[src/rtl/uart_pkg.sv]
// Shared definitions for the UART receive path.
// Holds the receiver FSM state encoding, the parity-type constants used to
// decode par_typ, and a helper that locates the centre tick of a bit period
// for a given oversampling ratio.
package uart_pkg;

  typedef enum logic [2:0] {
    IDLE      = 3'd0,
    START     = 3'd1,
    DATA      = 3'd2,
    PARITY    = 3'd3,
    STOP      = 3'd4,
    WAIT_IDLE = 3'd5
  } state_t;

  localparam logic PAR_EVEN = 1'b0;
  localparam logic PAR_ODD  = 1'b1;

  // Centre tick of a bit period; the vote uses this tick and its two neighbours.
  function automatic int unsigned vote_mid(input int unsigned oversample);
    return oversample / 2;
  endfunction

endpackage

[src/rtl/uart_rx_sampler.sv]
// Front end of the UART receiver: line synchronizer, bit-period tick counter
// and 3-sample majority vote.
// Ports:
//   clk, RST    clock and synchronous active-high reset
//   rx_in       raw asynchronous serial line (idle high)
//   idle        high while the receiver FSM sits in IDLE
//   rx_s        synchronized line value
//   bit_val     majority of rx_s at ticks MID-1, MID and the current tick
//   sample_stb  high at tick MID+1, when bit_val is the vote for this bit
//   bit_end     high at the last tick of a bit period
module uart_rx_sampler
  import uart_pkg::*;
#(
  parameter int OVERSAMPLE = 16,
  parameter int CNT_WIDTH  = $clog2(OVERSAMPLE)
) (
  input  logic clk,
  input  logic RST,
  input  logic rx_in,
  input  logic idle,
  output logic rx_s,
  output logic bit_val,
  output logic sample_stb,
  output logic bit_end
);

  localparam int MID = int'(vote_mid(OVERSAMPLE));
  localparam logic [CNT_WIDTH-1:0] TICK_EARLY = CNT_WIDTH'(MID - 1);
  localparam logic [CNT_WIDTH-1:0] TICK_MID   = CNT_WIDTH'(MID);
  localparam logic [CNT_WIDTH-1:0] TICK_LATE  = CNT_WIDTH'(MID + 1);
  localparam logic [CNT_WIDTH-1:0] TICK_LAST  = CNT_WIDTH'(OVERSAMPLE - 1);

  logic                 sync1_q, sync1_d;
  logic                 sync2_q, sync2_d;
  logic                 early_q, early_d;
  logic                 mid_q, mid_d;
  logic [CNT_WIDTH-1:0] tick_q, tick_d;

  // While idle the counter parks at 0. The cycle in which the falling edge is
  // first seen counts as tick 0 of the start bit, so the counter leaves IDLE
  // already at 1 and every later tick lines up with the edge.
  always_comb begin
    sync1_d = rx_in;
    sync2_d = sync1_q;
    early_d = (tick_q == TICK_EARLY) ? sync2_q : early_q;
    mid_d   = (tick_q == TICK_MID)   ? sync2_q : mid_q;
    if (idle) begin
      tick_d = sync2_q ? '0 : CNT_WIDTH'(1);
    end else if (tick_q == TICK_LAST) begin
      tick_d = '0;
    end else begin
      tick_d = tick_q + CNT_WIDTH'(1);
    end
  end

  always_ff @(posedge clk) begin
    if (RST) begin
      sync1_q <= 1'b1;
      sync2_q <= 1'b1;
      early_q <= 1'b1;
      mid_q   <= 1'b1;
      tick_q  <= '0;
    end else begin
      sync1_q <= sync1_d;
      sync2_q <= sync2_d;
      early_q <= early_d;
      mid_q   <= mid_d;
      tick_q  <= tick_d;
    end
  end

  // The third sample is the live synchronized value at tick MID+1.
  assign rx_s       = sync2_q;
  assign bit_val    = (early_q & mid_q) | (early_q & sync2_q) | (mid_q & sync2_q);
  assign sample_stb = !idle && (tick_q == TICK_LATE);
  assign bit_end    = !idle && (tick_q == TICK_LAST);

endmodule

[src/rtl/uart_rx_deserializer.sv]
// UART receiver: turns the oversampled serial line into parallel words.
// Detects the start bit, shifts in DATA_WIDTH bits LSB first, checks an
// optional parity bit and the stop bit, then reports one status pulse.
// Ports:
//   clk, RST    clock and synchronous active-high reset
//   rx_in       asynchronous serial line, idle high
//   par_en      frame carries a parity bit (latched at frame start)
//   par_typ     0 even, 1 odd parity (latched at frame start)
//   p_data      last word received without error
//   data_valid  one-cycle pulse, p_data updated
//   par_err     one-cycle pulse, parity mismatch
//   stp_err     one-cycle pulse, stop bit sampled low
//   busy        receiver is not idle
module uart_rx_deserializer
  import uart_pkg::*;
#(
  parameter int DATA_WIDTH    = 8,
  parameter int OVERSAMPLE    = 16,
  parameter int CNT_WIDTH     = $clog2(OVERSAMPLE),
  parameter int BIT_CNT_WIDTH = $clog2(DATA_WIDTH)
) (
  input  logic                  clk,
  input  logic                  RST,
  input  logic                  rx_in,
  input  logic                  par_en,
  input  logic                  par_typ,
  output logic [DATA_WIDTH-1:0] p_data,
  output logic                  data_valid,
  output logic                  par_err,
  output logic                  stp_err,
  output logic                  busy
);

  localparam logic [BIT_CNT_WIDTH-1:0] BIT_LAST = BIT_CNT_WIDTH'(DATA_WIDTH - 1);

  state_t                   state_q, state_d;
  logic [BIT_CNT_WIDTH-1:0] bit_cnt_q, bit_cnt_d;
  logic [DATA_WIDTH-1:0]    shreg_q, shreg_d;
  logic [DATA_WIDTH-1:0]    p_data_q, p_data_d;
  logic                     par_en_q, par_en_d;
  logic                     par_typ_q, par_typ_d;
  logic                     par_bad_q, par_bad_d;
  logic                     data_valid_q, data_valid_d;
  logic                     par_err_q, par_err_d;
  logic                     stp_err_q, stp_err_d;
  logic                     exp_par;

  logic rx_s;
  logic bit_val;
  logic sample_stb;
  logic bit_end;

  uart_rx_sampler #(
    .OVERSAMPLE (OVERSAMPLE),
    .CNT_WIDTH  (CNT_WIDTH)
  ) u_sampler (
    .clk        (clk),
    .RST        (RST),
    .rx_in      (rx_in),
    .idle       (state_q == IDLE),
    .rx_s       (rx_s),
    .bit_val    (bit_val),
    .sample_stb (sample_stb),
    .bit_end    (bit_end)
  );

  assign exp_par = (par_typ_q == PAR_ODD) ? ~^shreg_q : ^shreg_q;

  // Next-state and output logic. The stop bit is judged at its vote tick
  // rather than its end, which leaves the rest of the stop bit as slack for
  // the next start edge of a back-to-back frame.
  always_comb begin
    state_d      = state_q;
    bit_cnt_d    = bit_cnt_q;
    shreg_d      = shreg_q;
    p_data_d     = p_data_q;
    par_en_d     = par_en_q;
    par_typ_d    = par_typ_q;
    par_bad_d    = par_bad_q;
    data_valid_d = 1'b0;
    par_err_d    = 1'b0;
    stp_err_d    = 1'b0;

    case (state_q)
      IDLE: begin
        if (!rx_s) begin
          state_d   = START;
          par_en_d  = par_en;
          par_typ_d = par_typ;
          bit_cnt_d = '0;
          par_bad_d = 1'b0;
        end
      end
      START: begin
        if (sample_stb && bit_val) begin
          state_d = IDLE;
        end else if (bit_end) begin
          state_d = DATA;
        end
      end
      DATA: begin
        if (sample_stb) begin
          shreg_d[bit_cnt_q] = bit_val;
        end
        if (bit_end) begin
          if (bit_cnt_q == BIT_LAST) begin
            bit_cnt_d = '0;
            state_d   = par_en_q ? PARITY : STOP;
          end else begin
            bit_cnt_d = bit_cnt_q + BIT_CNT_WIDTH'(1);
          end
        end
      end
      PARITY: begin
        if (sample_stb) begin
          par_bad_d = (bit_val != exp_par);
        end
        if (bit_end) begin
          state_d = STOP;
        end
      end
      STOP: begin
        if (sample_stb) begin
          if (bit_val) begin
            state_d = IDLE;
            if (par_bad_q) begin
              par_err_d = 1'b1;
            end else begin
              data_valid_d = 1'b1;
              p_data_d     = shreg_q;
            end
          end else begin
            state_d   = WAIT_IDLE;
            stp_err_d = 1'b1;
            par_err_d = par_bad_q;
          end
        end
      end
      WAIT_IDLE: begin
        if (rx_s) begin
          state_d = IDLE;
        end
      end
      default: begin
        state_d = IDLE;
      end
    endcase
  end

  always_ff @(posedge clk) begin
    if (RST) begin
      state_q      <= IDLE;
      bit_cnt_q    <= '0;
      shreg_q      <= '0;
      p_data_q     <= '0;
      par_en_q     <= 1'b0;
      par_typ_q    <= 1'b0;
      par_bad_q    <= 1'b0;
      data_valid_q <= 1'b0;
      par_err_q    <= 1'b0;
      stp_err_q    <= 1'b0;
    end else begin
      state_q      <= state_d;
      bit_cnt_q    <= bit_cnt_d;
      shreg_q      <= shreg_d;
      p_data_q     <= p_data_d;
      par_en_q     <= par_en_d;
      par_typ_q    <= par_typ_d;
      par_bad_q    <= par_bad_d;
      data_valid_q <= data_valid_d;
      par_err_q    <= par_err_d;
      stp_err_q    <= stp_err_d;
    end
  end

  assign p_data     = p_data_q;
  assign data_valid = data_valid_q;
  assign par_err    = par_err_q;
  assign stp_err    = stp_err_q;
  assign busy       = (state_q != IDLE);

endmodule

[config.mk]
export PLATFORM = asap7
export DESIGN_NAME = uart_rx_deserializer
export DESIGN_NICKNAME = d
export VERILOG_FILES = /design/src/rtl/uart_pkg.sv /design/src/rtl/uart_rx_sampler.sv /design/src/rtl/uart_rx_deserializer.sv
export SDC_FILE = /design/constraint.sdc
export NUM_CORES = 1
export LEC_CHECK = 0
export ABC_AREA = 1
export BUFFER_PORTS_ARGS = -buffer_cell BUFx2_ASAP7_75t_R
export CAP_MARGIN = 20
export CORE_AREA = 2.5 2.5 9.5 9.7
export CORNER = BC
export CTS_BUF_LIST = BUFx4_ASAP7_75t_R
export CTS_CLUSTER_DIAMETER = 10
export DETAILED_ROUTE_END_ITERATION = 8
export DIE_AREA = 0 0 12 12.2
export PLACE_DENSITY = 0.91
export RECOVER_POWER = 50
export SLEW_MARGIN = 20
export SYNTH_ARGS = -nofsm -noshare
export SYNTH_HDL_FRONTEND = slang
export SYNTH_SLANG_ARGS = --single-unit
[constraint.sdc]
# times in ps, capacitances in fF
create_clock -name clk -period 220 [get_ports clk]
set_input_delay 44 -clock clk [delete_from_list [all_inputs] [get_ports clk]]
set_output_delay 44 -clock clk [all_outputs]
set_load 0.5 [all_outputs]
==> metrics.txt, run 1 <==
dominant cell by count in the synthesized netlist=DFFHQNx1; Cell Pwr Density=18900 nW/µm²; status=complete, no violations; max incr delay on CP=54 ps; asr flop ratio synth=0; worst-path cell chain=AND2x2 -> NAND2x2 -> BUFx2; relative slew slack=0.673; Fmax achieved=4890 MHz; final worst slack=15.6 ps; dpl hpwl=388 µm; FF+latch count, synth=36; core area=46.7 µm²; Overflow after GRT=0; Root Driver=BUFx4; Finish-stage setup viols=0; Post-Syn Nets=238; Tot Pwr=0.612 mW; Die Y=12.2 µm; Placed Area=31.9 µm²; Layout Nets=260; CP max stage cell=DFFHQNx1; M3 WL post-DR=245 µm; Via Count=1908; drt wl/cell=1.57 µm; via/cell ratio=6.24; CTS Buf Count=5; cts hold-fix bufs=0; DR WL M4=26 µm; Synth Area per Inst=0.126 µm²; I/O pin total=17; Yosys cell types=29; H-tree levels=2; GRT Total Usage=0.0409; DRC=0; IO Port Bufs=16; required time worst endpoint=176 ps; # rows=25; CTS Buffer Depth=2; fin crit period=204 ps; share of the synthesized area in the top cell type=0.358; crit end category=output pin; Util after Layout=0.693; final hold violations=0; Initial DRC Count=29; ys flop type=DFFHQNx1; Worst VDD drop=0.00442 V; RSZ-0062 raised after global routing=no; P&R area growth vs syn=10.2%; Die X-Extent=12 µm; Seq/Total Area, Yosys=0.358; number of global-route vias before repair=1860; Yosys top cell by area=DFFHQNx1; Worst EP arrival=160 ps; share of post-route cells with drive strength above 1=0.320; top layer in use=M5; Initial Util=0.629; commonest cells in the netlist=DFFHQNx1, INVx1, NAND2x1, AOI21x1, AND3x1; Max-Cap Viols=0; CP Max Fanout=6; crit share post-route=0.929; CTS tree=done; Slew @ Worst Pin=105 ps; Detail Route Antenna Nets=0; die area=146 µm²; diodes inserted=0; leak pwr=21.0 nW; final-report max-slew violation count=0; Mapped Cells=233; largest net degree at the start of global routing=21; pre-CTS setup slack=26.6 ps; post-synthesis instance area=29.3 µm²; post-cts resize count=0; Post-Route Setup TNS=0 ps; Post-CTS Setup Bufs=0; CTS Sinks=36; M2 Routed Length=199 µm; Worst-path clk slew=17 ps; worst-skew pair later-pin latency=42 ps; GPL Wtd Cong=0.528; Hold Crit Class=input port to flip-flop; synth warn=1; 1st-pass router iterations=4; Worst setup SP type=flip-flop; Setup CP Type=flip-flop to output pin; clk_skew=2.26 ps; Final Cell Area=32.3 µm²; final wirelength=481 µm; first-pass GRT wire length=808 µm; top cells by area, synth=DFFHQNx1, NAND2x1, AOI21x1
through the flow:
step | instances | hold WS [ps]
after floorplan | 233 | 30.4
after global placement | 298 | 30.5
after detailed placement | 298 | 30.7
after CTS | 306 | 14.1
after global routing | 306 | 12.6
final | 306 | 14.3
worst paths after layout:
check | start | endpoint | slack, ps | cells after the start
setup / recovery | state_q[2]$_SDFFE_PP0P_ | busy | 16 | 3
hold / removal | rx_in | u_sampler.sync1_q$_SDFF_PP1_ | 14 | 2
setup reg to reg | u_sampler.tick_q[3]$_SDFF_PP0_ | p_data[1]$_SDFFE_PP0P_ | 17 | 7
hold reg to reg | u_sampler.sync1_q$_SDFF_PP1_ | u_sampler.rx_s$_SDFF_PP1_ | 31 | 1
cell type report:
cell class / instances / area (µm²)
fill: 241 / 14.3
multi-input combinational: 151 / 16.3
tap: 50 / 1.46
sequential: 36 / 10.5
inverter: 42 / 1.95
clock inverter: 3 / 0.219
clock buffer: 5 / 0.510
timing repair buffer: 19 / 1.41
power breakdown:
group | switching (mW) | total (mW) | leakage [nW] | internal (mW)
combinational | 0.115 | 0.177 | 14.7 | 0.0625
clock | 0.0912 | 0.152 | 0.527 | 0.0612
sequential | 0.0172 | 0.282 | 5.79 | 0.265
metal layers:
metal	global-route usage	up-vias
M7	0	-
M6	0	0
M5	0.00965	0
M4	0.0141	12
M3	0.0871	64
M2	0.0856	1034
M1	-	798
sequential cells by signal, summed over array words and instances, names as in the netlist, 3 cells and up:
register          count
bit_cnt_q             3
p_data                8
shreg_q               8
state_q               3
u_sampler.tick_q      4
placed cells by master, fill, tap and decap left out:
cell	instances
NOR2x1	15
BUFx3	2
OR2x2	1
DFFHQNx1	36
XNOR2x2	1
AND2x2	6
NOR3x2	1
AOI21x1	17
OR5x1	1
OR4x1	4
NOR2x2	3
OAI21x1	10
AND4x1	1
NAND2x2	4
INVx2	7
INVx1	35
BUFx4	5
MAJx2	1
XOR2x2	9
NAND2x1	26
NAND3x1	4
INVx4	1
BUFx2	17
AND3x2	1
AO22x1	1
OA211x2	9
OR3x1	2
AND3x1	16
AO21x1	6
OA21x2	12
INVx3	2
critical path, delay by kind of cell (launching register included):
family | cells | cell delay (ps)
DFF | 1 | 54
buffers and inverters | 1 | 18
and+or+nand+nor | 2 | 45
kinds of logic (layout without fill, tap and decap cells):
family | Yosys count | after routing | synth area share
simple gates | 85 | 85 | 0.296
xor+xnor | 10 | 10 | 0.0547
buf+inv | 46 | 69 | 0.0795
compound gates | 55 | 55 | 0.207
fa+ha+maj | 1 | 1 | 0.00447
flops | 36 | 36 | 0.358
No activity file was read; power rests on OpenSTA's default activity.
==> run 2: changes to the inputs <==
--- a/config.mk
+++ b/config.mk
@@ -8,12 +8,12 @@
 export ABC_AREA = 1
 export BUFFER_PORTS_ARGS = -buffer_cell BUFx2_ASAP7_75t_R
 export CAP_MARGIN = 20
-export CORE_AREA = 2.5 2.5 9.5 9.7
+export CORE_AREA = 2.5 2.5 10.6 8.8
 export CORNER = BC
 export CTS_BUF_LIST = BUFx4_ASAP7_75t_R
 export CTS_CLUSTER_DIAMETER = 10
 export DETAILED_ROUTE_END_ITERATION = 8
-export DIE_AREA = 0 0 12 12.2
+export DIE_AREA = 0 0 13.1 11.3
 export PLACE_DENSITY = 0.91
 export RECOVER_POWER = 50
 export SLEW_MARGIN = 20
==> run 2 against run 1 <==
  * Total power hardly changed
  * Clock power about the same
  * Global-route usage decreased by 0.057 points
  * Critical path type is now flip-flop to flip-flop
  * Largest cell class unchanged
  * Largest power group unchanged
==> metrics.txt, run 2 (synthesized netlist as in run 1, its figures left out) <==
P&R area growth vs syn=9.94% (was 10.2%); Initial DRC Count=70 (was 29); Initial Util=0.614 (was 0.629); Via Count=1920 (was 1908); GPL Wtd Cong=0.514 (was 0.528); Hold Crit Class=input port to flip-flop (unchanged); multi-input logic area=16.4 µm² (was 16.3 µm²); Post-Route Setup TNS=0 ps (unchanged); crit share post-route=0.921 (was 0.929); Overflow after GRT=0 (unchanged); final hold violations=0 (unchanged); Post-CTS Setup Bufs=0 (unchanged); CP Max Fanout=16 (was 6); Die X-Extent=13.1 µm (was 12 µm); relative slew slack=0.665 (was 0.673); most common cell after layout, fill and taps aside=DFFHQNx1 (unchanged); fin crit period=203 ps (was 204 ps); diodes inserted=0 (unchanged); 1st-pass router iterations=4 (unchanged); Fmax achieved=4940 MHz (was 4890 MHz); Die Y=11.3 µm (was 12.2 µm); total area of sequential cells=10.5 µm² (unchanged); CTS Buffer Depth=2 (unchanged); final-report max-slew violation count=0 (unchanged); largest net degree at the start of global routing=21 (unchanged); Worst setup SP type=flip-flop (unchanged); cts hold-fix bufs=0 (unchanged); CTS tree=done (unchanged); Setup CP Type=flip-flop to flip-flop (was flip-flop to output pin); post-cts resize count=0 (unchanged); status=complete, no violations (unchanged); Root Driver=BUFx4 (unchanged); Finish-stage setup viols=0 (unchanged); Worst-path clk slew=19 ps (was 17 ps); first-pass GRT wire length=779 µm (was 808 µm); GRT Total Usage=0.0404 (was 0.0409); drt wl/cell=1.56 µm (was 1.57 µm); clk_skew=3.17 ps (was 2.26 ps); dpl hpwl=374 µm (was 388 µm); core area=47.8 µm² (was 46.7 µm²); Max-Cap Viols=0 (unchanged); Worst VDD drop=0.00787 V (was 0.00442 V); IO Port Bufs=16 (unchanged); share of post-route cells with drive strength above 1=0.328 (was 0.320); Worst EP arrival=238 ps (was 160 ps); required time worst endpoint=255 ps (was 176 ps); number of global-route vias before repair=1708 (was 1860); worst-skew pair later-pin latency=42 ps (about the same); via/cell ratio=6.40 (was 6.24); # rows=22 (was 25); DRC=0 (unchanged); most frequent cells in the layout=DFFHQNx1, INVx1, NAND2x1 (unchanged); crit end category=flip-flop (was output pin); Layout Nets=260 (unchanged); Detail Route Antenna Nets=0 (unchanged); leak pwr=21.1 nW (was 21.0 nW); number of fill cells=238 (was 241); CTS Buf Count=5 (unchanged); Tot Pwr=0.612 mW (about the same); die area=148 µm² (was 146 µm²); CTS Sinks=36 (unchanged); I/O pin total=17 (unchanged); RSZ-0062 raised after global routing=no (unchanged); final wirelength=468 µm (was 481 µm); Slew @ Worst Pin=107 ps (was 105 ps); H-tree levels=2 (unchanged); Cell Pwr Density=19000 nW/µm² (was 18900 nW/µm²)
-- run 2: stage by stage --
stage                     setup WS (ps)  utilization  std cells  hold slack [ps]  cell area (µm²)
after floorplan                    35.3            -        233             30.4             29.3
after CTS                          13.5        0.678        300             14.3             32.4
after detailed placement           26.7        0.663        292             31.3             31.7
after global routing               9.74        0.675        300             12.8             32.3
after global placement             30.6        0.663        292             30.6             31.7
final                              17.4        0.675        300             14.8             32.3
-- run 2: path summary, 6_finish.rpt --
kind / startpoint / end / slack (ps) / cells past startpoint
setup / recovery: state_q[2]$_SDFFE_PP0P_ / p_data[0]$_SDFFE_PP0P_ / 17 / 7
hold / removal: rx_in / u_sampler.sync1_q$_SDFF_PP1_ / 15 / 2
setup reg to reg: state_q[2]$_SDFFE_PP0P_ / p_data[0]$_SDFFE_PP0P_ / 17 / 7
hold reg to reg: u_sampler.sync1_q$_SDFF_PP1_ / u_sampler.rx_s$_SDFF_PP1_ / 31 / 1
-- run 2: area by class of cell --
cell class              instances  share of cell area
multi-input cells             151               0.508
flip-flops and latches         36               0.325
inverters                      42              0.0601
repair buffers                 19              0.0439
well taps                      44              0.0398
clock buffers                   5              0.0158
clock inverters                 3             0.00678
-- run 2: layer usage --
metal	track usage	wire, µm	vias up
M3	0.0722	213	96
M5	0.00952	8	0
M2	0.100	205	1013
M6	0	0	0
M4	0.0137	40	13
M1	-	-	798
M7	0	0	-
-- run 2: report_power, final --
part           internal, mW  switching, mW  total [mW]
clock                0.0612         0.0905       0.152
combinational        0.0625          0.116       0.179
sequential            0.265         0.0170       0.282
total                 0.389          0.224       0.612
-- run 2: worst max-delay path, stage by stage (launching register included) --
cell and delay [ps]:
DFFHQNx1 51, INVx1 23, NAND2x2 16, NOR2x2 14
NAND2x1 22, NOR3x2 30, NAND2x1 14, OA211x2 21
